The PDK used here is ASAP7 with modified .lib files: the timing, capacitance and power values were changed, while the .lef, .gds and wire RC files are unchanged. All results below are for the modified .lib, and differ from what the original PDK gives.

## src/rtl/data_mem_arbiter_pkg.sv

```systemverilog
// Shared widths, state/port encodings and the latched memory command type
// for the two-port data memory arbiter.
package data_mem_arbiter_pkg;

    localparam int unsigned ADDR_W = 32;
    localparam int unsigned DATA_W = 32;
    localparam int unsigned MASK_W = 4;
    localparam int unsigned NPORTS = 2;

    typedef enum logic [1:0] {
        ARB_IDLE  = 2'd0,
        ARB_ISSUE = 2'd1,
        ARB_WAIT  = 2'd2,
        ARB_RESP  = 2'd3
    } arb_state_e;

    localparam logic PORT_CPU = 1'b0;
    localparam logic PORT_AUX = 1'b1;

    typedef struct packed {
        logic              we;
        logic [ADDR_W-1:0] addr;
        logic [DATA_W-1:0] wdata;
        logic [MASK_W-1:0] sign_mask;
    } mem_cmd_t;

    function automatic mem_cmd_t make_cmd(
        input logic              we,
        input logic [ADDR_W-1:0] addr,
        input logic [DATA_W-1:0] wdata,
        input logic [MASK_W-1:0] sign_mask
    );
        mem_cmd_t c;
        c.we        = we;
        c.addr      = addr;
        c.wdata     = wdata;
        c.sign_mask = sign_mask;
        return c;
    endfunction

endpackage

```

## src/rtl/data_mem_arbiter_rr_arb2.sv

```systemverilog
// Combinational two-way picker: fixed priority to port 0 or alternate
// against the previous grant when both ports request.
module rr_arb2
    import data_mem_arbiter_pkg::*;
(
    input  logic req0_i,
    input  logic req1_i,
    input  logic last_grant_i,
    input  logic fixed_prio_i,
    output logic grant_c_o,
    output logic grant_id_c_o
);

    always_comb begin
        grant_c_o    = req0_i | req1_i;
        grant_id_c_o = PORT_CPU;
        if (req0_i && req1_i) begin
            grant_id_c_o = fixed_prio_i ? PORT_CPU : ~last_grant_i;
        end else if (req1_i) begin
            grant_id_c_o = PORT_AUX;
        end
    end

endmodule

```

## src/rtl/data_mem_arbiter.sv

```systemverilog
// Shares the single-ported data memory between the CPU load/store unit (port 0)
// and an auxiliary master (port 1), one access at a time, tracking clk_stall.
module data_mem_arbiter
    import data_mem_arbiter_pkg::*;
#(
    parameter int unsigned FIXED_PRIO = 0,
    parameter int unsigned TIMEOUT    = 64
) (
    input  logic              clk,
    input  logic              rst_n,
    input  logic              p0_req,
    input  logic              p0_we,
    input  logic [ADDR_W-1:0] p0_addr,
    input  logic [DATA_W-1:0] p0_wdata,
    input  logic [MASK_W-1:0] p0_sign_mask,
    output logic              p0_ack,
    output logic              p0_err,
    output logic [DATA_W-1:0] p0_rdata,
    input  logic              p1_req,
    input  logic              p1_we,
    input  logic [ADDR_W-1:0] p1_addr,
    input  logic [DATA_W-1:0] p1_wdata,
    input  logic [MASK_W-1:0] p1_sign_mask,
    output logic              p1_ack,
    output logic              p1_err,
    output logic [DATA_W-1:0] p1_rdata,
    output logic [ADDR_W-1:0] mem_addr,
    output logic [DATA_W-1:0] mem_wdata,
    output logic              mem_memwrite,
    output logic              mem_memread,
    output logic [MASK_W-1:0] mem_sign_mask,
    input  logic [DATA_W-1:0] mem_rdata,
    input  logic              mem_clk_stall,
    output logic              busy,
    output logic              owner
);

    localparam int unsigned CNT_W = $clog2(TIMEOUT + 1);

    arb_state_e                   state_q,      state_d;
    mem_cmd_t                     cmd_q,        cmd_d;
    logic                         owner_q,      owner_d;
    logic                         last_grant_q, last_grant_d;
    logic                         seen_stall_q, seen_stall_d;
    logic [CNT_W-1:0]             cnt_q,        cnt_d;
    logic [NPORTS-1:0]            ack_q,        ack_d;
    logic [NPORTS-1:0]            err_q,        err_d;
    logic [NPORTS-1:0][DATA_W-1:0] rdata_q,     rdata_d;
    logic                         memread_q,    memread_d;
    logic                         memwrite_q,   memwrite_d;
    logic                         busy_q,       busy_d;

    logic                         grant_c;
    logic                         grant_id_c;
    logic                         fixed_prio_c;
    logic [CNT_W-1:0]             cnt_inc_c;
    mem_cmd_t                     req_cmd0_c;
    mem_cmd_t                     req_cmd1_c;

    assign fixed_prio_c = (FIXED_PRIO != 0);
    assign cnt_inc_c    = cnt_q + CNT_W'(1);
    assign req_cmd0_c   = make_cmd(p0_we, p0_addr, p0_wdata, p0_sign_mask);
    assign req_cmd1_c   = make_cmd(p1_we, p1_addr, p1_wdata, p1_sign_mask);

    rr_arb2 u_rr_arb2 (
        .req0_i       (p0_req),
        .req1_i       (p1_req),
        .last_grant_i (last_grant_q),
        .fixed_prio_i (fixed_prio_c),
        .grant_c_o    (grant_c),
        .grant_id_c_o (grant_id_c)
    );

    // Next-state and registered-output computation.
    always_comb begin
        state_d      = state_q;
        cmd_d        = cmd_q;
        owner_d      = owner_q;
        last_grant_d = last_grant_q;
        seen_stall_d = seen_stall_q;
        cnt_d        = cnt_q;
        ack_d        = '0;
        err_d        = '0;
        rdata_d      = rdata_q;
        memread_d    = 1'b0;
        memwrite_d   = 1'b0;

        unique case (state_q)
            ARB_IDLE: begin
                // Hold off while the memory is still finishing an orphaned access.
                if (!mem_clk_stall && grant_c) begin
                    state_d      = ARB_ISSUE;
                    owner_d      = grant_id_c;
                    last_grant_d = grant_id_c;
                    cmd_d        = (grant_id_c == PORT_AUX) ? req_cmd1_c : req_cmd0_c;
                    memread_d    = ~cmd_d.we;
                    memwrite_d   = cmd_d.we;
                end
            end
            ARB_ISSUE: begin
                state_d = ARB_WAIT;
            end
            ARB_WAIT: begin
                if (mem_clk_stall) begin
                    seen_stall_d = 1'b1;
                end
                if (seen_stall_q && !mem_clk_stall) begin
                    state_d           = ARB_RESP;
                    ack_d[owner_q]    = 1'b1;
                    rdata_d[owner_q]  = cmd_q.we ? '0 : mem_rdata;
                end else if (cnt_inc_c == CNT_W'(TIMEOUT)) begin
                    state_d           = ARB_RESP;
                    ack_d[owner_q]    = 1'b1;
                    err_d[owner_q]    = 1'b1;
                    rdata_d[owner_q]  = '0;
                end else begin
                    cnt_d = cnt_inc_c;
                end
            end
            ARB_RESP: begin
                state_d      = ARB_IDLE;
                seen_stall_d = 1'b0;
                cnt_d        = '0;
            end
        endcase

        busy_d = (state_d != ARB_IDLE);
    end

    always_ff @(posedge clk or negedge rst_n) begin
        if (!rst_n) begin
            state_q      <= ARB_IDLE;
            cmd_q        <= '0;
            owner_q      <= PORT_CPU;
            last_grant_q <= PORT_AUX;
            seen_stall_q <= 1'b0;
            cnt_q        <= '0;
            ack_q        <= '0;
            err_q        <= '0;
            rdata_q      <= '0;
            memread_q    <= 1'b0;
            memwrite_q   <= 1'b0;
            busy_q       <= 1'b0;
        end else begin
            state_q      <= state_d;
            cmd_q        <= cmd_d;
            owner_q      <= owner_d;
            last_grant_q <= last_grant_d;
            seen_stall_q <= seen_stall_d;
            cnt_q        <= cnt_d;
            ack_q        <= ack_d;
            err_q        <= err_d;
            rdata_q      <= rdata_d;
            memread_q    <= memread_d;
            memwrite_q   <= memwrite_d;
            busy_q       <= busy_d;
        end
    end

    assign p0_ack        = ack_q[0];
    assign p0_err        = err_q[0];
    assign p0_rdata      = rdata_q[0];
    assign p1_ack        = ack_q[1];
    assign p1_err        = err_q[1];
    assign p1_rdata      = rdata_q[1];
    assign mem_addr      = cmd_q.addr;
    assign mem_wdata     = cmd_q.wdata;
    assign mem_sign_mask = cmd_q.sign_mask;
    assign mem_memread   = memread_q;
    assign mem_memwrite  = memwrite_q;
    assign busy          = busy_q;
    assign owner         = owner_q;

endmodule

```

## config.mk

```make
export PLATFORM = asap7
export DESIGN_NAME = data_mem_arbiter
export DESIGN_NICKNAME = d
export VERILOG_FILES = /design/src/rtl/data_mem_arbiter_pkg.sv /design/src/rtl/data_mem_arbiter_rr_arb2.sv /design/src/rtl/data_mem_arbiter.sv
export SDC_FILE = /design/constraint.sdc
export NUM_CORES = 1
export LEC_CHECK = 0
export ABC_AREA = 1
export BC_NLDM_LIB_FILES = /design/modified/asap7sc7p5t_AO_RVT_FF_nldm_211120.lib /design/modified/asap7sc7p5t_INVBUF_RVT_FF_nldm_220122.lib /design/modified/asap7sc7p5t_OA_RVT_FF_nldm_211120.lib /design/modified/asap7sc7p5t_SIMPLE_RVT_FF_nldm_211120.lib /design/modified/asap7sc7p5t_SEQ_RVT_FF_nldm_220123.lib
export BUFFER_PORTS_ARGS = -buffer_cell BUFx2_ASAP7_75t_R
export CORE_MARGIN = 1
export CORE_UTILIZATION = 49
export CORNER = BC
export CTS_CLUSTER_SIZE = 25
export DETAILED_ROUTE_END_ITERATION = 6
export GPL_TIMING_DRIVEN = 0
export HOLD_SLACK_MARGIN = 8.0
export PLACE_DENSITY_LB_ADDON = 0.1
export SYNTH_ARGS = -nofsm -noshare
export SYNTH_HDL_FRONTEND = slang
export SYNTH_SLANG_ARGS = --single-unit
```

## constraint.sdc

```tcl
# times in ps, capacitances in fF
create_clock -name clk -period 247 [get_ports clk]
set_clock_uncertainty 5 [all_clocks]
set_input_delay 49.4 -clock clk [delete_from_list [all_inputs] [get_ports clk]]
set_output_delay 49.4 -clock clk [all_outputs]
set_load 10 [all_outputs]
```

## asap7_excerpts/config.mk

```make
# Excerpt of asap7/config.mk
# A value set with ?= is a default, which the design's own settings replace.
export DONT_USE_CELLS          = *x1p*_ASAP7* *xp*_ASAP7*
export DONT_USE_CELLS          += SDF* ICG*
export PLACE_DENSITY ?= 0.60
export MIN_ROUTING_LAYER       ?= M2
export MIN_CLK_ROUTING_LAYER   ?= M4
export MAX_ROUTING_LAYER       ?= M7
```

## asap7_excerpts/tech.lef

```lef
# Excerpt of asap7/lef/asap7_tech_1x_201209.lef
LAYER M1
  TYPE ROUTING ;
  DIRECTION VERTICAL ;
  PITCH 0.036 ;
  WIDTH 0.018 ;
END M1
LAYER M2
  TYPE ROUTING ;
  DIRECTION HORIZONTAL ;
  WIDTH 0.018 ;
  PITCH 0.045 0.036 ;
END M2
LAYER M3
  TYPE ROUTING ;
  DIRECTION VERTICAL ;
  PITCH 0.036 ;
  WIDTH 0.018 ;
END M3
LAYER M4
  TYPE ROUTING ;
  DIRECTION HORIZONTAL ;
  PITCH 0.048 ;
  WIDTH 0.024 ;
END M4
LAYER M5
  TYPE ROUTING ;
  DIRECTION VERTICAL ;
  PITCH 0.048 ;
  WIDTH 0.024 ;
END M5
LAYER M6
  TYPE ROUTING ;
  DIRECTION HORIZONTAL ;
  PITCH 0.064 ;
  WIDTH 0.032 ;
END M6
LAYER M7
  TYPE ROUTING ;
  DIRECTION VERTICAL ;
  PITCH 0.064 ;
  WIDTH 0.032 ;
  TYPE ROUTING ;
  DIRECTION VERTICAL ;
END M7
# Excerpt of asap7/lef/asap7sc7p5t_28_R_1x_220121a.lef
SITE asap7sc7p5t
  CLASS CORE ;
  SIZE 0.054 BY 0.270 ;
END asap7sc7p5t
```

## asap7_excerpts/setRC.tcl

```tcl
# Excerpt of asap7/setRC.tcl
# Resistance in kohm and capacitance in fF, per um of wire. Final timing uses extracted values instead.
set_layer_rc -layer M2 -resistance 4.62311E-02 -capacitance 1.84542E-01
set_layer_rc -layer M3 -resistance 3.63251E-02 -capacitance 1.53955E-01
set_layer_rc -layer M4 -resistance 2.03083E-02 -capacitance 1.89434E-01
set_layer_rc -layer M5 -resistance 1.93005E-02 -capacitance 1.71593E-01
set_layer_rc -layer M6 -resistance 1.18619E-02 -capacitance 1.76146E-01
set_layer_rc -layer M7 -resistance 1.25311E-02 -capacitance 1.47030E-01
set_wire_rc -signal -resistance 3.23151E-02 -capacitance 1.73323E-01
set_wire_rc -clock -resistance 5.13971E-02 -capacitance 1.44549E-01
```

## asap7_excerpts/modified/cells.lib

```liberty
/* modified .lib (not the original values) */
/* Excerpt of the modified library that the flow read. Cells: for some kinds of gate, the type with
   the most total area after synthesis of run 1. It also covers part of the worst setup path after
   layout of run 1. Some of that path's arcs have their delay table, with only the index points near
   the path's slews and loads. The other tables are samples, cut to their first index points. All
   files have the units and conditions of the first. Other cells, attributes and tables are omitted.
   */
/* /design/modified/asap7sc7p5t_AO_RVT_FF_nldm_211120.lib (modified) */
library (asap7sc7p5t_AO_RVT_FF_nldm_211120) {
  delay_model : table_lookup;
  capacitive_load_unit (1,ff);
  leakage_power_unit : "1pW";
  time_unit : "1ps";
  voltage_unit : "1V";
  nom_voltage : 0.77;
  lu_table_template (delay_template_7x7_x1) {
    variable_1 : input_net_transition;
    variable_2 : total_output_net_capacitance;
  }
  cell (AOI22x1_ASAP7_75t_R) {
    area : 0.1458;
    leakage_power () {
      value : 131.292;
    }
    pin (Y) {
      direction : output;
      function : "(!A1 * !B1) + (!A1 * !B2) + (!A2 * !B1) + (!A2 * !B2)";
      timing () {
        related_pin : "A1";
        timing_sense : negative_unate;
        timing_type : combinational;
        cell_rise (delay_template_7x7_x1) {
          index_1 ("5, 10, 20");
          index_2 ("0.72, 1.44");
          values ( \
            "6.97024, 8.45013", \
            "8.16293, 9.63565", \
            "10.3273, 12.0449" \
          );
        }
      }
    }
    pin (A1) {
      direction : input;
      capacitance : 1.16294;
    }
    pin (A2) {
      direction : input;
      capacitance : 1.29491;
    }
    pin (B1) {
      direction : input;
      capacitance : 1.07009;
    }
    pin (B2) {
      direction : input;
      capacitance : 1.2111;
    }
  }
}
/* /design/modified/asap7sc7p5t_INVBUF_RVT_FF_nldm_220122.lib (modified) */
library (asap7sc7p5t_INVBUF_RVT_FF_nldm_211120) {
  lu_table_template (delay_template_7x7_x1) {
    variable_1 : input_net_transition;
    variable_2 : total_output_net_capacitance;
  }
  power_lut_template (power_template_7x7_x1) {
    variable_1 : input_transition_time;
    variable_2 : total_output_net_capacitance;
  }
  cell (BUFx2_ASAP7_75t_R) {
    area : 0.0729;
    leakage_power () {
      value : 103.505;
    }
    pin (Y) {
      direction : output;
      function : "A";
      timing () {
        related_pin : "A";
        timing_sense : positive_unate;
        timing_type : combinational;
        cell_rise (delay_template_7x7_x1) {
          index_1 ("5, 10, 20");
          index_2 ("1.44, 2.88, 5.76, 11.52, 23.04");
          values ( \
            "8.08479, 9.54185, 12.1255, 17.0143, 26.6249", \
            "9.05625, 10.5096, 13.0949, 17.9828, 27.5907", \
            "10.7779, 12.2221, 14.8008, 19.6881, 29.3028" \
          );
        }
      }
    }
    pin (A) {
      direction : input;
      capacitance : 0.467404;
    }
  }
  cell (INVx1_ASAP7_75t_R) {
    area : 0.04374;
    leakage_power () {
      value : 21.8529;
    }
    pin (Y) {
      direction : output;
      function : "!A";
      timing () {
        related_pin : "A";
        timing_sense : negative_unate;
        timing_type : combinational;
        cell_rise (delay_template_7x7_x1) {
          index_1 ("20, 40");
          index_2 ("0.72, 1.44");
          values ( \
            "6.08044, 8.08822", \
            "8.10782, 10.7703" \
          );
        }
      }
      internal_power () {
        related_pin : "A";
        rise_power (power_template_7x7_x1) {
          index_1 ("5, 10");
          index_2 ("0.72, 1.44, 2.88");
          values ( \
            "0.17797, 0.183293, 0.18766", \
            "0.171355, 0.174558, 0.1778" \
          );
        }
      }
    }
    pin (A) {
      direction : input;
      capacitance : 0.478601;
    }
  }
}
/* /design/modified/asap7sc7p5t_OA_RVT_FF_nldm_211120.lib (modified) */
library (asap7sc7p5t_OA_RVT_FF_nldm_211120) {
  lu_table_template (delay_template_7x7_x1) {
    variable_1 : input_net_transition;
    variable_2 : total_output_net_capacitance;
  }
  power_lut_template (power_template_7x7_x1) {
    variable_1 : input_transition_time;
    variable_2 : total_output_net_capacitance;
  }
  cell (OAI21x1_ASAP7_75t_R) {
    area : 0.11664;
    leakage_power () {
      value : 98.9006;
    }
    pin (Y) {
      direction : output;
      function : "(!A1 * !A2) + (!B)";
      timing () {
        related_pin : "A1";
        timing_sense : negative_unate;
        timing_type : combinational;
        cell_rise (delay_template_7x7_x1) {
          index_1 ("5, 10");
          index_2 ("0.72, 1.44");
          values ( \
            "4.95567, 6.20103", \
            "5.93419, 7.16001" \
          );
        }
      }
      internal_power () {
        related_pin : "B";
        when : "(!A1 * A2)";
        rise_power (power_template_7x7_x1) {
          index_1 ("5, 10");
          index_2 ("0.72, 1.44, 2.88");
          values ( \
            "0.466264, 0.47528, 0.487819", \
            "0.455463, 0.460903, 0.472398" \
          );
        }
      }
    }
    pin (A1) {
      direction : input;
      capacitance : 1.16486;
    }
    pin (A2) {
      direction : input;
      capacitance : 1.01418;
    }
    pin (B) {
      direction : input;
      capacitance : 1.29616;
    }
  }
}
/* /design/modified/asap7sc7p5t_SIMPLE_RVT_FF_nldm_211120.lib (modified) */
library (asap7sc7p5t_SIMPLE_RVT_FF_nldm_250407) {
  lu_table_template (delay_template_7x7) {
    variable_1 : input_net_transition;
    variable_2 : total_output_net_capacitance;
  }
  cell (AND2x2_ASAP7_75t_R) {
    area : 0.08748;
    cell_leakage_power : 95.959;
    leakage_power () {
      value : 95.959;
    }
    pin (Y) {
      direction : output;
      function : "(A * B)";
      timing () {
        related_pin : "A";
        timing_sense : positive_unate;
        timing_type : combinational;
        cell_rise (delay_template_7x7) {
          index_1 ("5, 10, 20");
          index_2 ("1.44, 2.88");
          values ( \
            "13.3404, 15.6247", \
            "14.2309, 16.513", \
            "15.82, 18.1142" \
          );
        }
      }
    }
    pin (A) {
      direction : input;
      capacitance : 0.480698;
    }
    pin (B) {
      direction : input;
      capacitance : 0.490459;
    }
  }
  cell (NAND2x1_ASAP7_75t_R) {
    area : 0.08748;
    cell_leakage_power : 62.0694;
    leakage_power () {
      value : 62.0694;
    }
    pin (Y) {
      direction : output;
      function : "(!A) + (!B)";
      timing () {
        related_pin : "A";
        timing_sense : negative_unate;
        timing_type : combinational;
        cell_rise (delay_template_7x7) {
          index_1 ("5, 10, 20");
          index_2 ("0.72, 1.44");
          values ( \
            "6.20395, 7.80576", \
            "7.51518, 9.12656", \
            "9.83544, 11.7527" \
          );
        }
      }
    }
    pin (A) {
      direction : input;
      capacitance : 0.971082;
    }
    pin (B) {
      direction : input;
      capacitance : 0.972495;
    }
  }
  cell (NOR2x1_ASAP7_75t_R) {
    area : 0.08748;
    cell_leakage_power : 46.3316;
    leakage_power () {
      value : 46.3316;
    }
    pin (Y) {
      direction : output;
      function : "(!A * !B)";
      timing () {
        related_pin : "A";
        timing_sense : negative_unate;
        timing_type : combinational;
        cell_rise (delay_template_7x7) {
          index_1 ("5, 10, 20");
          index_2 ("0.72, 1.44, 2.88");
          values ( \
            "5.01103, 6.40619, 9.13493", \
            "5.91112, 7.35081, 10.0932", \
            "7.07073, 8.78723, 11.8345" \
          );
        }
      }
    }
    pin (A) {
      direction : input;
      capacitance : 0.827974;
    }
    pin (B) {
      direction : input;
      capacitance : 0.839184;
    }
  }
  cell (OR4x1_ASAP7_75t_R) {
    area : 0.10206;
    cell_leakage_power : 37.5596;
    leakage_power () {
      value : 37.5596;
    }
    pin (Y) {
      direction : output;
      function : "(A) + (B) + (C) + (D)";
      timing () {
        related_pin : "A";
        timing_sense : positive_unate;
        timing_type : combinational;
        cell_rise (delay_template_7x7) {
          index_1 ("5, 10");
          index_2 ("0.72, 1.44, 2.88");
          values ( \
            "7.45113, 8.98959, 11.8749", \
            "8.51577, 10.0561, 12.9498" \
          );
        }
      }
    }
    pin (A) {
      direction : input;
      capacitance : 0.650361;
    }
    pin (B) {
      direction : input;
      capacitance : 0.607509;
    }
    pin (C) {
      direction : input;
      capacitance : 0.606211;
    }
    pin (D) {
      direction : input;
      capacitance : 0.624139;
    }
  }
  cell (TIEHIx1_ASAP7_75t_R) {
    area : 0.04374;
    cell_leakage_power : 0.873494;
    leakage_power () {
      value : 0.873494;
    }
    pin (H) {
      direction : output;
      function : "1";
    }
  }
  cell (XOR2x2_ASAP7_75t_R) {
    area : 0.16038;
    cell_leakage_power : 134.062;
    leakage_power () {
      value : 134.062;
    }
    pin (Y) {
      direction : output;
      function : "(A * !B) + (!A * B)";
      timing () {
        related_pin : "A";
        timing_sense : non_unate;
        timing_type : combinational;
        cell_rise (delay_template_7x7) {
          index_1 ("5, 10, 20");
          index_2 ("1.44, 2.88");
          values ( \
            "14.552, 16.1806", \
            "15.4763, 17.1075", \
            "17.0839, 18.7165" \
          );
        }
      }
    }
    pin (A) {
      direction : input;
      capacitance : 0.707036;
    }
    pin (B) {
      direction : input;
      capacitance : 0.768035;
    }
  }
}
/* /design/modified/asap7sc7p5t_SEQ_RVT_FF_nldm_220123.lib (modified) */
library (asap7sc7p5t_SEQ_RVT_FF_nldm_220123) {
  lu_table_template (delay_template_7x7) {
    variable_1 : input_net_transition;
    variable_2 : total_output_net_capacitance;
  }
  power_lut_template (passive_power_template_7x1) {
    variable_1 : input_transition_time;
  }
  cell (DFFASRHQNx1_ASAP7_75t_R) {
    area : 0.37908;
    leakage_power () {
      value : 143.003;
    }
    pin (QN) {
      direction : output;
      function : "IQN";
      timing () {
        related_pin : "CLK";
        timing_sense : non_unate;
        timing_type : rising_edge;
        cell_fall (delay_template_7x7) {
          index_1 ("5, 10, 20");
          index_2 ("1.44, 2.88, 5.76");
          values ( \
            "35.9922, 41.6134, 50.187", \
            "37.3603, 42.9821, 51.5532", \
            "39.8488, 45.4782, 54.0497" \
          );
        }
      }
    }
    pin (CLK) {
      direction : input;
      capacitance : 0.412585;
      internal_power () {
        when : "(!D * !RESETN * !SETN * !QN)";
        rise_power (passive_power_template_7x1) {
          index_1 ("5, 10");
          values ( \
            "0.391365, 0.385702" \
          );
        }
      }
    }
    pin (D) {
      direction : input;
      capacitance : 0.511212;
    }
    pin (RESETN) {
      direction : input;
      capacitance : 0.658385;
    }
    pin (SETN) {
      direction : input;
      capacitance : 0.954857;
    }
    ff (IQN,IQNN) {
      clear : "!SETN";
      clocked_on : "CLK";
      next_state : "!D";
      preset : "!RESETN";
    }
  }
}
```

Results with the modified .lib:
Cells and area after synthesis of run 1, for the excerpt's cell types.
Cells by type: DFFASRHQNx1 (number 152, area 57.620 um^2); OAI21x1 (number 133, area 15.513 um^2); INVx1 (number 327, area 14.303 um^2); AOI22x1 (number 68, area 9.914 um^2); AND2x2 (number 102, area 8.923 um^2); BUFx2 (number 100, area 7.290 um^2); NAND2x1 (number 43, area 3.762 um^2); NOR2x1 (number 23, area 2.012 um^2); OR4x1 (number 2, area 0.204 um^2); XOR2x2 (number 1, area 0.160 um^2); TIEHIx1 (number 1, area 0.044 um^2); types not in the excerpt (17) (number 202, area 23.022 um^2); total (number 1154, area 142.767 um^2).

Worst setup path after layout of run 1, arc by arc. With extracted wires. A load is pins plus wire; the timer also models wire resistance, so a delay can differ from the table's value at that load.

Kind: register to output. Launch clock arrival: 36.1 ps.

Arcs: DFFASRHQNx1 (timing arc CLK -> QN, edges rise -> fall, input wire delay 0.0 ps, slew at the input 9.3 ps, fanout 2, output load 2.21 fF, cell delay 40.0 ps, arrival at the output 76.2 ps); INVx1 (timing arc A -> Y, edges fall -> rise, input wire delay 0.3 ps, slew at the input 21.3 ps, fanout 1, output load 0.55 fF, cell delay 5.7 ps, arrival at the output 82.2 ps); BUFx2 (timing arc A -> Y, edges rise -> rise, input wire delay 0.0 ps, slew at the input 6.5 ps, fanout 1, output load 0.54 fF, cell delay 7.5 ps, arrival at the output 89.7 ps); BUFx2 (timing arc A -> Y, edges rise -> rise, input wire delay 0.0 ps, slew at the input 3.1 ps, fanout 1, output load 10.39 fF, cell delay 15.1 ps, arrival at the output 104.8 ps).

Arrival time: 105.9 ps. Required time: 192.6 ps. Slack: 86.7 ps.

Results with the modified .lib:
==> flow_summary.json, run 1 <==
{
  "reg2reg_depth": 6,
  "finalNetCount": 1816,
  "cts_inserted_buffers": 17,
  "via_per_inst": 6.13,
  "ys_ff_latch": 152,
  "core_area_um2": 285,
  "drc": 0,
  "portBuffers": 314,
  "finalSetupTns_ps": 0,
  "firstDrtPassIters": 4,
  "rrSetupSlack_ps": 97,
  "areaGrowthSynthToFinish_pct": 27.6,
  "worstPathArrival_ps": 106,
  "powerDensity_nw_per_um2": 37100,
  "grt_max_degree": 70,
  "cp-end-kind": "output port",
  "synthesis.area_um2": 143,
  "num_antenna_cells": 0,
  "finalSetupViolCount": 0,
  "vias": 10900,
  "grt.overflow.total": 0,
  "rsz0062_at_grt": "false",
  "min_path_type": "in2async",
  "slew_viol_final": 0,
  "clk_latency_ps": 35,
  "relSlewSlack_pct": 64.5,
  "ys_warn_count": 1,
  "synth.top_cell.area_share_pct": 40.4,
  "hold_buffers": 1,
  "leakagePower_nw": 102,
  "fin_ws_ps": 86.7,
  "detail_route.wl_per_cell_um": 1.87,
  "maxCapViolCount": 0,
  "slowest_stage": "DFFASRHQNx1",
  "dieWidth_um": 19.1,
  "grt_pass1_wl_mm": 5.14,
  "place.gp.congestion": 0.570,
  "irDropWorstVdd_mv": 13.5,
  "grt_pass1_vias": 10300,
  "r2r_end": "mem_addr[29]",
  "yosysTopAreaCell": "DFFASRHQNx1",
  "min_period_over_period_pct": 64.9,
  "cts_root_buf": "BUFx4",
  "synthCells": 1154,
  "r2r_start": "state_q[0]",
  "cp_num_cells": 3,
  "die-height_um": 19.1,
  "cpPeakStageDelay_ps": 40,
  "critPathMaxFanout": 2,
  "initialDrtViolationCount": 114,
  "syn_avg_cell_area_um2": 0.124,
  "drtAntennaViolNets": 0,
  "io_pins": 315,
  "period_minus_slack_ps": 160,
  "ys_types": 28,
  "dieArea_um2": 364,
  "setup.worst_path.start_class": "flip-flop",
  "cts_resized": 0,
  "cp.required_ps": 193,
  "outcome": "finished, final reports clean",
  "path_buf_inv": 3,
  "dp_slack_ps": 86.5,
  "initial_core_util_pct": 50.1,
  "crit_type": "reg2out",
  "worst_pin_slew_ps": 114,
  "routed_wl_mm": 3.32,
  "cts_buffer_depth": 2,
  "drive_gt1_share_pct": 42.5,
  "synth.area.top_cells": "DFFASRHQNx1 (40%), OAI21x1 (11%), INVx1 (10%), OA21x2 (7.2%), AOI22x1 (6.9%)",
  "path_common_cell": "BUFx2",
  "seq_area_frac_synth_pct": 40.4,
  "rows": 62,
  "worstPathCellList": "INVx1, BUFx2, BUFx2",
  "htreeDepth": 4,
  "hpwl_mm": 2.63,
  "hold_viol_final": 0,
  "cts.clk_slew.worst_paths_ps": 9,
  "fmax_ghz": 6.24,
  "cts_tree": "done",
  "cts_sinks": 152,
  "cts_setup_buffers": 0,
  "crit_family": "flip-flops",
  "grt_usage_pct": 11.1
}
## how the worst max path moves through the flow
stage             startpoint           end  slack (ps)
2_1_floorplan       cnt_q[0]   p0_rdata[0]         114
3_3_place_gp           rst_n  last_grant_q          37
3_5_place_dp   mem_clk_stall  mem_addr[27]          86
4_1_cts          mem_addr[4]   mem_addr[4]          86
5_1_grt          mem_addr[4]   mem_addr[4]          82
6_report        mem_wdata[3]  mem_wdata[3]          87
## power by group
group	leakage [nW]	switching [W]	total [W]	internal, W
Combinational	82.8	0.00254	0.00396	0.00141
Clock	5.86	0.000330	0.000916	0.000586
Sequential	12.8	0.000230	0.00189	0.00166
## cell usage after synthesis (all sizes together)
library cell and instances:
AND2 102, AND3 3, AO21 5, AO22 32, AOI21 8, AOI22 68
BUF 135, DFFASRHQN 152, INV 332, NAND2 45, NAND3 3, NOR2 29
NOR3 2, OA21 101, OAI21 133, OR4 2, TIEHI 1, XOR2 1
## layout by cell type, fill, tap and decap left out, types with 3 or more instances in the layout
master       count
BUFx16f          6
BUFx12f          6
AO21x1           4
BUFx2          416
BUFx10          16
INVx2            4
AOI22x1         68
INVx4            4
AO22x1          32
TIEHIx1        152
NAND2x1         43
AOI21x1          8
OA21x2         101
DFFASRHQNx1    152
INVx3            3
OAI21x1        133
NOR2x2           6
NOR2x1          23
BUFx6f           3
INVx1          327
AND3x1           3
AND2x2         102
BUFx3           25
## area by class of cell
cell class	count	area (µm²)
fillers	1714	103
flip-flops and latches	152	57.6
inverters	332	14.6
clock inverters	8	0.685
repair buffers	317	23.6
plain buffers	135	11.6
tie cells	152	6.65
multi-input cells	534	58.9
well taps	124	3.62
clock buffers	23	4.84
## cells by family after synthesis
family | count (synthesis) | share of synthesized area, %
and+or+nand+nor | 186 | 12.2
other | 1 | 0.0306
buffers and inverters | 467 | 18.4
DFF | 152 | 40.4
xor gates and xnor gates | 1 | 0.112
AOI/OAI and AO/OA | 347 | 28.9
## routing by layer
layer / wire [µm] / global-route usage (%) / vias to the layer above
M4: 458 / 6.88 / 189
M7: 0 / 0 / -
M5: 182 / 4.11 / 0
M1: - / - / 4284
M3: 1540 / 21.2 / 709
M6: 0 / 0 / 0
M2: 1150 / 22.7 / 5706
## stage by stage
| step | util (%) | power (W) | hold WS, ps | instances | instance area (µm²) |
|---|---|---|---|---|---|
| global route | 64.0 | 0.00696 | 12.2 | 1777 | 182 |
| finish | 64.0 | 0.00676 | 13.7 | 1777 | 182 |
| detailed placement | 62.0 | 0.00587 | 27.4 | 1745 | 177 |
| global placement | 61.8 | 0.00585 | 27.4 | 1743 | 176 |
| CTS | 64.0 | 0.00679 | 13.3 | 1777 | 182 |
| floorplan | - | 0.00513 | 21.4 | 1305 | 149 |
## registers in the layout, summed over array words and instances (netlist names), 2 cells and up
register       count
mem_wdata         32
mem_sign_mask      4
cnt_q              7
err_q              2
p0_rdata          32
p1_rdata          32
state_q            2
mem_addr          32
ack_q              2
Note: power is estimated with default switching activity, not from simulation.
==> inputs of run 2 (changes only) <==
==> constraint.sdc (replaced) <==
# times in ps, capacitances in fF
create_clock -name clk -period 160 [get_ports clk]
set_clock_uncertainty 5 [all_clocks]
set_input_delay 32 -clock clk [delete_from_list [all_inputs] [get_ports clk]]
set_output_delay 32 -clock clk [all_outputs]
set_load 10 [all_outputs]
Results with the modified .lib:
==> run 2 against run 1 <==
Compared with the run above:
- via count up 6.1%
- non-clock buffer count up 145
- final cell count up 8.2%
- utilization up 3.7 points
- power up 61%
- flip-flop and latch count unchanged
- largest power group unchanged
- global-route usage up 0.44 points
- sequential share of layout area down 1.7 points
- register-to-register slack worse by 91 ps
- count of clock-buffer cells in the layout unchanged
==> flow_summary.json, run 2 (synthesis gave the netlist of run 1 again) <==
{
  "cts_sinks": 152,
  "hold_viol_final": 0,
  "finalSetupTns_ps": 0,
  "cp_num_cells": 7,
  "path_buf_inv": 4,
  "grt_pass1_wl_mm": 5.38,
  "r2r_start": "state_q[1]",
  "slew_viol_final": 0,
  "slowest_stage": "DFFASRHQNx1",
  "leakagePower_nw": 110,
  "postLayoutCoreUtil_pct": 67.7,
  "irDropWorstVdd_mv": 21.0,
  "grt.overflow.total": 0,
  "crit_type": "reg2reg",
  "cp.required_ps": 177,
  "critPathMaxFanout": 10,
  "die-height_um": 19.1,
  "cts.clk_slew.worst_paths_ps": 7,
  "fin_ws_ps": 5.61,
  "fmax_ghz": 6.48,
  "cts_inserted_buffers": 17,
  "cts_resized": 0,
  "htreeDepth": 4,
  "initial_core_util_pct": 50.1,
  "num_antenna_cells": 0,
  "via_per_inst": 6.01,
  "relSlewSlack_pct": 65.0,
  "worstPathCellList": "NAND2x1, NOR2x1, INVx1, BUFx3, BUFx3, AOI22x1, BUFx2",
  "rsz0062_at_grt": "false",
  "endpoint": "mem_addr[29]",
  "initialDrtViolationCount": 153,
  "grt_usage_pct": 11.5,
  "cp-end-kind": "flip-flop",
  "mostFrequentLayoutCells": "BUFx2 (559), INVx1 (327), DFFASRHQNx1 (152), TIEHIx1 (152), OAI21x1 (133)",
  "grt_max_degree": 70,
  "path_common_cell": "BUFx3",
  "maxCapViolCount": 0,
  "worstPathArrival_ps": 172,
  "firstDrtPassIters": 4,
  "dieArea_um2": 364,
  "outcome": "finished, final reports clean",
  "io_pins": 315,
  "period_minus_slack_ps": 154,
  "place.gp.congestion": 0.570,
  "dp_slack_ps": 15.2,
  "vias": 11600,
  "crit_family": "buffers and inverters",
  "min_path_type": "in2reg",
  "hold_slack_ps": 9.63,
  "areaGrowthSynthToFinish_pct": 35.0,
  "reg2reg_depth": 7,
  "hold_depth": 4,
  "core_area_um2": 285,
  "detail_route.wl_per_cell_um": 1.79,
  "dieWidth_um": 19.1,
  "startpoint": "state_q[1]",
  "cts_tree": "done",
  "routed_wl_mm": 3.44,
  "cts_buffer_depth": 2,
  "drtAntennaViolNets": 0,
  "hpwl_mm": 2.63,
  "rows": 62,
  "mostFrequentLayoutCell": "BUFx2",
  "rrSetupSlack_ps": 6,
  "cts_root_buf": "BUFx4",
  "grt_pass1_vias": 11100,
  "fillers": 1623,
  "worst_pin_slew_ps": 112,
  "r2r_end": "mem_addr[29]",
  "finalSetupViolCount": 0,
  "finalNetCount": 1961,
  "min_period_over_period_pct": 96.5,
  "powerDensity_nw_per_um2": 56500,
  "drive_gt1_share_pct": 47.2,
  "drc": 0,
  "cpPeakStageDelay_ps": 44,
  "setup.worst_path.start_class": "flip-flop",
  "portBuffers": 314,
  "clk_latency_ps": 36
}
## run 2: cell count changes in the layout (fill, tap and decap cells not counted), sizes merged
cell	previous run	this run
BUF	475	620
## run 2: worst min path at each step
stage                                to          start
final                      mem_memwrite          p1_we
after global routing       seen_stall_q  mem_clk_stall
after CTS                  seen_stall_q  mem_clk_stall
after detailed placement    mem_addr[3]    mem_addr[3]
after global placement    mem_wdata[13]  mem_wdata[13]
after floorplan            last_grant_q          rst_n
## run 2: power breakdown
group | switching (W) | total [W] | leakage, nW | internal, W
Sequential | 0.000355 | 0.00292 | 12.8 | 0.00256
Clock | 0.000511 | 0.00142 | 5.86 | 0.000905
Combinational | 0.00403 | 0.00656 | 91.2 | 0.00253
Total | 0.00489 | 0.0109 | 110 | 0.00600
## run 2: worst reg2reg max path, stage delays in order (launching register included)
cell	delay, ps
DFFASRHQNx1	44
NAND2x1	10
NOR2x1	17
INVx1	12
BUFx3	11
BUFx3	21
AOI22x1	12
BUFx2	9
## run 2: final cells by class
cell class                 instances  area [µm²]  area share, %
multi-input combinational        534        58.9           30.5
sequential                       152        57.6           29.9
timing repair buffer             462        34.2           17.7
inverter                         332        14.6           7.59
buffer                           135        11.6           6.02
tie                              152        6.65           3.45
clock buffer                      23        4.84           2.51
tap                              124        3.62           1.88
clock inverter                     8       0.685          0.356
## run 2: per-layer routing
layer / track usage, % / routed length, µm
M2: 23.7 / 1170
M5: 4.05 / 178
M3: 22.9 / 1650
M7: 0 / 0
M4: 6.10 / 437
M6: 0 / 1
## run 2: through the flow
| stage | area, µm² | total power (W) | instances |
|---|---|---|---|
| 6_report | 193 | 0.0109 | 1922 |
| 5_1_grt | 193 | 0.0112 | 1922 |
| 4_1_cts | 192 | 0.0109 | 1919 |
| 3_5_place_dp | 177 | 0.00906 | 1745 |
| 3_3_place_gp | 176 | 0.00903 | 1743 |
| 2_1_floorplan | 149 | 0.00793 | 1305 |
## run 2: repair_timing
item,4_1_cts,5_1_grt
setup buffers,0,2
hold buffers,143,1
endpoints found under the setup margin,0,5
endpoints found under the hold margin,86,1
==> inputs of run 3 (changes only) <==
--- a/config.mk
+++ b/config.mk
@@ -8,6 +8,7 @@
 export ABC_AREA = 1
 export BC_NLDM_LIB_FILES = /design/modified/asap7sc7p5t_AO_RVT_FF_nldm_211120.lib /design/modified/asap7sc7p5t_INVBUF_RVT_FF_nldm_220122.lib /design/modified/asap7sc7p5t_OA_RVT_FF_nldm_211120.lib /design/modified/asap7sc7p5t_SIMPLE_RVT_FF_nldm_211120.lib /design/modified/asap7sc7p5t_SEQ_RVT_FF_nldm_220123.lib
 export BUFFER_PORTS_ARGS = -buffer_cell BUFx2_ASAP7_75t_R
+export CORE_ASPECT_RATIO = 2
 export CORE_MARGIN = 1
 export CORE_UTILIZATION = 49
 export CORNER = BC
@@ -16,6 +17,7 @@
 export GPL_TIMING_DRIVEN = 0
 export HOLD_SLACK_MARGIN = 8.0
 export PLACE_DENSITY_LB_ADDON = 0.1
+export SLEW_MARGIN = 10
 export SYNTH_ARGS = -nofsm -noshare
 export SYNTH_HDL_FRONTEND = slang
 export SYNTH_SLANG_ARGS = --single-unit
Results with the modified .lib:
==> run 3 against run 2 <==
Compared with the run above:
- power up 2.2%
- final cell count up 2.3%
- count of clock-buffer cells in the layout down 1
- non-clock buffer count shrank 8
- register-to-register slack about the same
- maximum frequency rose by 0.65%
- sequential power hardly changed
- flip-flop and latch count unchanged
- critical path depth unchanged
- worst hold slack gained 0.056 ps
- first-iteration DRC count increased by 6.5%
- via count down 0.57%
- critical endpoint is now mem_wdata[27]
- largest power group unchanged
==> flow_summary.json, run 3 (synthesis gave the netlist of run 1 again) <==
{
  "postLayoutCoreUtil_pct": 67.3,
  "hold_viol_final": 0,
  "grt_pass1_wl_mm": 5.68,
  "place.gp.congestion": 0.587,
  "cts_tree": "done",
  "fmax_ghz": 6.52,
  "path_common_cell": "BUFx3",
  "dieArea_um2": 368,
  "io_pins": 315,
  "drtAntennaViolNets": 0,
  "powerDensity_nw_per_um2": 57100,
  "htreeDepth": 4,
  "reg2reg_depth": 7,
  "total_power_w": 0.0111,
  "setup.worst_path.start_class": "flip-flop",
  "hpwl_mm": 2.84,
  "clk_latency_ps": 33,
  "finalNetCount": 1953,
  "drive_gt1_share_pct": 46.9,
  "startpoint": "state_q[1]",
  "sw_frac_of_total_pct": 44.4,
  "maxCapViolCount": 0,
  "firstDrtPassIters": 4,
  "internal-power_w": 0.00618,
  "min_path_type": "in2reg",
  "endpoint": "mem_wdata[27]",
  "placed_cells": 1799,
  "die-height_um": 26.1,
  "cpPeakStageDelay_ps": 44,
  "slew_viol_final": 0,
  "num_antenna_cells": 0,
  "cts_root_buf": "BUFx8",
  "vias": 11500,
  "relSlewSlack_pct": 67.0,
  "power.switching_w": 0.00495,
  "routed_wl_mm": 3.60,
  "stdcell_count": 1967,
  "leakagePower_nw": 111,
  "via_per_inst": 5.84,
  "min_period_over_period_pct": 95.9,
  "cts.clk_slew.worst_paths_ps": 6,
  "initial_core_util_pct": 49.3,
  "areaGrowthSynthToFinish_pct": 36.5,
  "mostFrequentLayoutCells": "BUFx2 (552), INVx1 (327), DFFASRHQNx1 (152), TIEHIx1 (152), OAI21x1 (133)",
  "hold_depth": 4,
  "irDropWorstVdd_mv": 13.6,
  "mostFrequentLayoutCell": "BUFx2",
  "grt_usage_pct": 12.2,
  "grt.overflow.total": 0,
  "portBuffers": 314,
  "fillers": 1654,
  "grt_pass1_vias": 11300,
  "rrSetupSlack_ps": 7,
  "grt_max_degree": 62,
  "worstPathCellList": "NAND2x1, NOR2x1, INVx1, BUFx3, BUFx3, AOI22x1, BUFx2",
  "cts_buffer_depth": 2,
  "rows": 89,
  "cts_sinks": 152,
  "core_area_um2": 289,
  "worstPathArrival_ps": 168,
  "rsz0062_at_grt": "false",
  "r2r_start": "state_q[1]",
  "crit_type": "reg2reg",
  "finalSetupViolCount": 0,
  "dieWidth_um": 14.1,
  "initialDrtViolationCount": 163,
  "cts_inserted_buffers": 17,
  "worst_pin_slew_ps": 105,
  "r2r_end": "mem_wdata[27]",
  "power_frac_seq_pct": 26.2,
  "pwr-share-comb_pct": 58.8,
  "critPathMaxFanout": 10,
  "clkPwrFrac_pct": 15.0,
  "cts_resized": 0,
  "cp-end-kind": "flip-flop",
  "drc": 0,
  "detail_route.wl_per_cell_um": 1.83,
  "cp.required_ps": 175,
  "slowest_stage": "DFFASRHQNx1",
  "period_minus_slack_ps": 153,
  "outcome": "finished, final reports clean"
}
## run 3: cell types whose count changed in the layout (fill, tap and decap cells not counted), sizes merged
cell and change:
BUF -9
## run 3: cell type report
type,count,area [µm²],share of cell area (%)
Multi-Input combinational cell,534,58.9,30.2
Sequential cell,152,57.6,29.6
Timing Repair Buffer,454,33.6,17.3
Inverter,332,14.6,7.51
Buffer,135,11.6,5.96
Tie cell,152,6.65,3.41
Clock buffer,22,6.01,3.08
Tap cell,178,5.19,2.66
Clock inverter,8,0.642,0.329
## run 3: worst min-delay path by stage
stage	slack (ps)	from	end
floorplan	4	rst_n	last_grant_q
global placement	28	mem_addr[17]	mem_addr[17]
detailed placement	27	mem_wdata[9]	mem_wdata[9]
CTS	8	p1_addr[5]	mem_addr[5]
global route	8	p1_addr[26]	mem_addr[26]
finish	10	p1_addr[7]	mem_addr[7]
## run 3: worst max-delay path: cells and delay by family (launching register included)
kind	cells	cell delay (ps)
AND/OR/NAND/NOR	2	28
buffers and inverters	4	45
flip-flops	1	44
AO/OA/AOI/OAI	1	9
## run 3: what timing repair did
item                                    in CTS  in global routing
setup buffers                                0                  2
endpoints found under the setup margin       0                  6
hold buffers                               135                  1
hold endpoints to repair                    85                  1
## run 3: stage by stage
stage	TNS [ps]	setup slack (ps)	hold WS, ps	cell area [µm²]
2_1_floorplan	0	26.9	4.05	149
3_3_place_gp	-12.8	-12.8	27.6	177
3_5_place_dp	0	15.2	27.4	178
4_1_cts	0	6.05	8.04	195
5_1_grt	0	1.77	8.43	195
6_report	0	6.61	9.68	195
## run 3: power by group through the flow
stage          Sequential [W]  Clock [W]  Combinational, W
6_report              0.00292    0.00167           0.00654
5_1_grt               0.00295    0.00173           0.00678
4_1_cts               0.00292    0.00169           0.00654
3_5_place_dp          0.00293          0           0.00615
3_3_place_gp          0.00294          0           0.00611
2_1_floorplan         0.00288          0           0.00504
## run 3: layer usage
metal / global-route usage (%) / wire [µm] / up-vias
M6: 0 / 0 / 0
M7: 0 / 0 / -
M2: 23.0 / 1130 / 6089
M3: 26.1 / 1840 / 701
M4: 6.53 / 487 / 140
M1: - / - / 4556
M5: 4.10 / 144 / 4
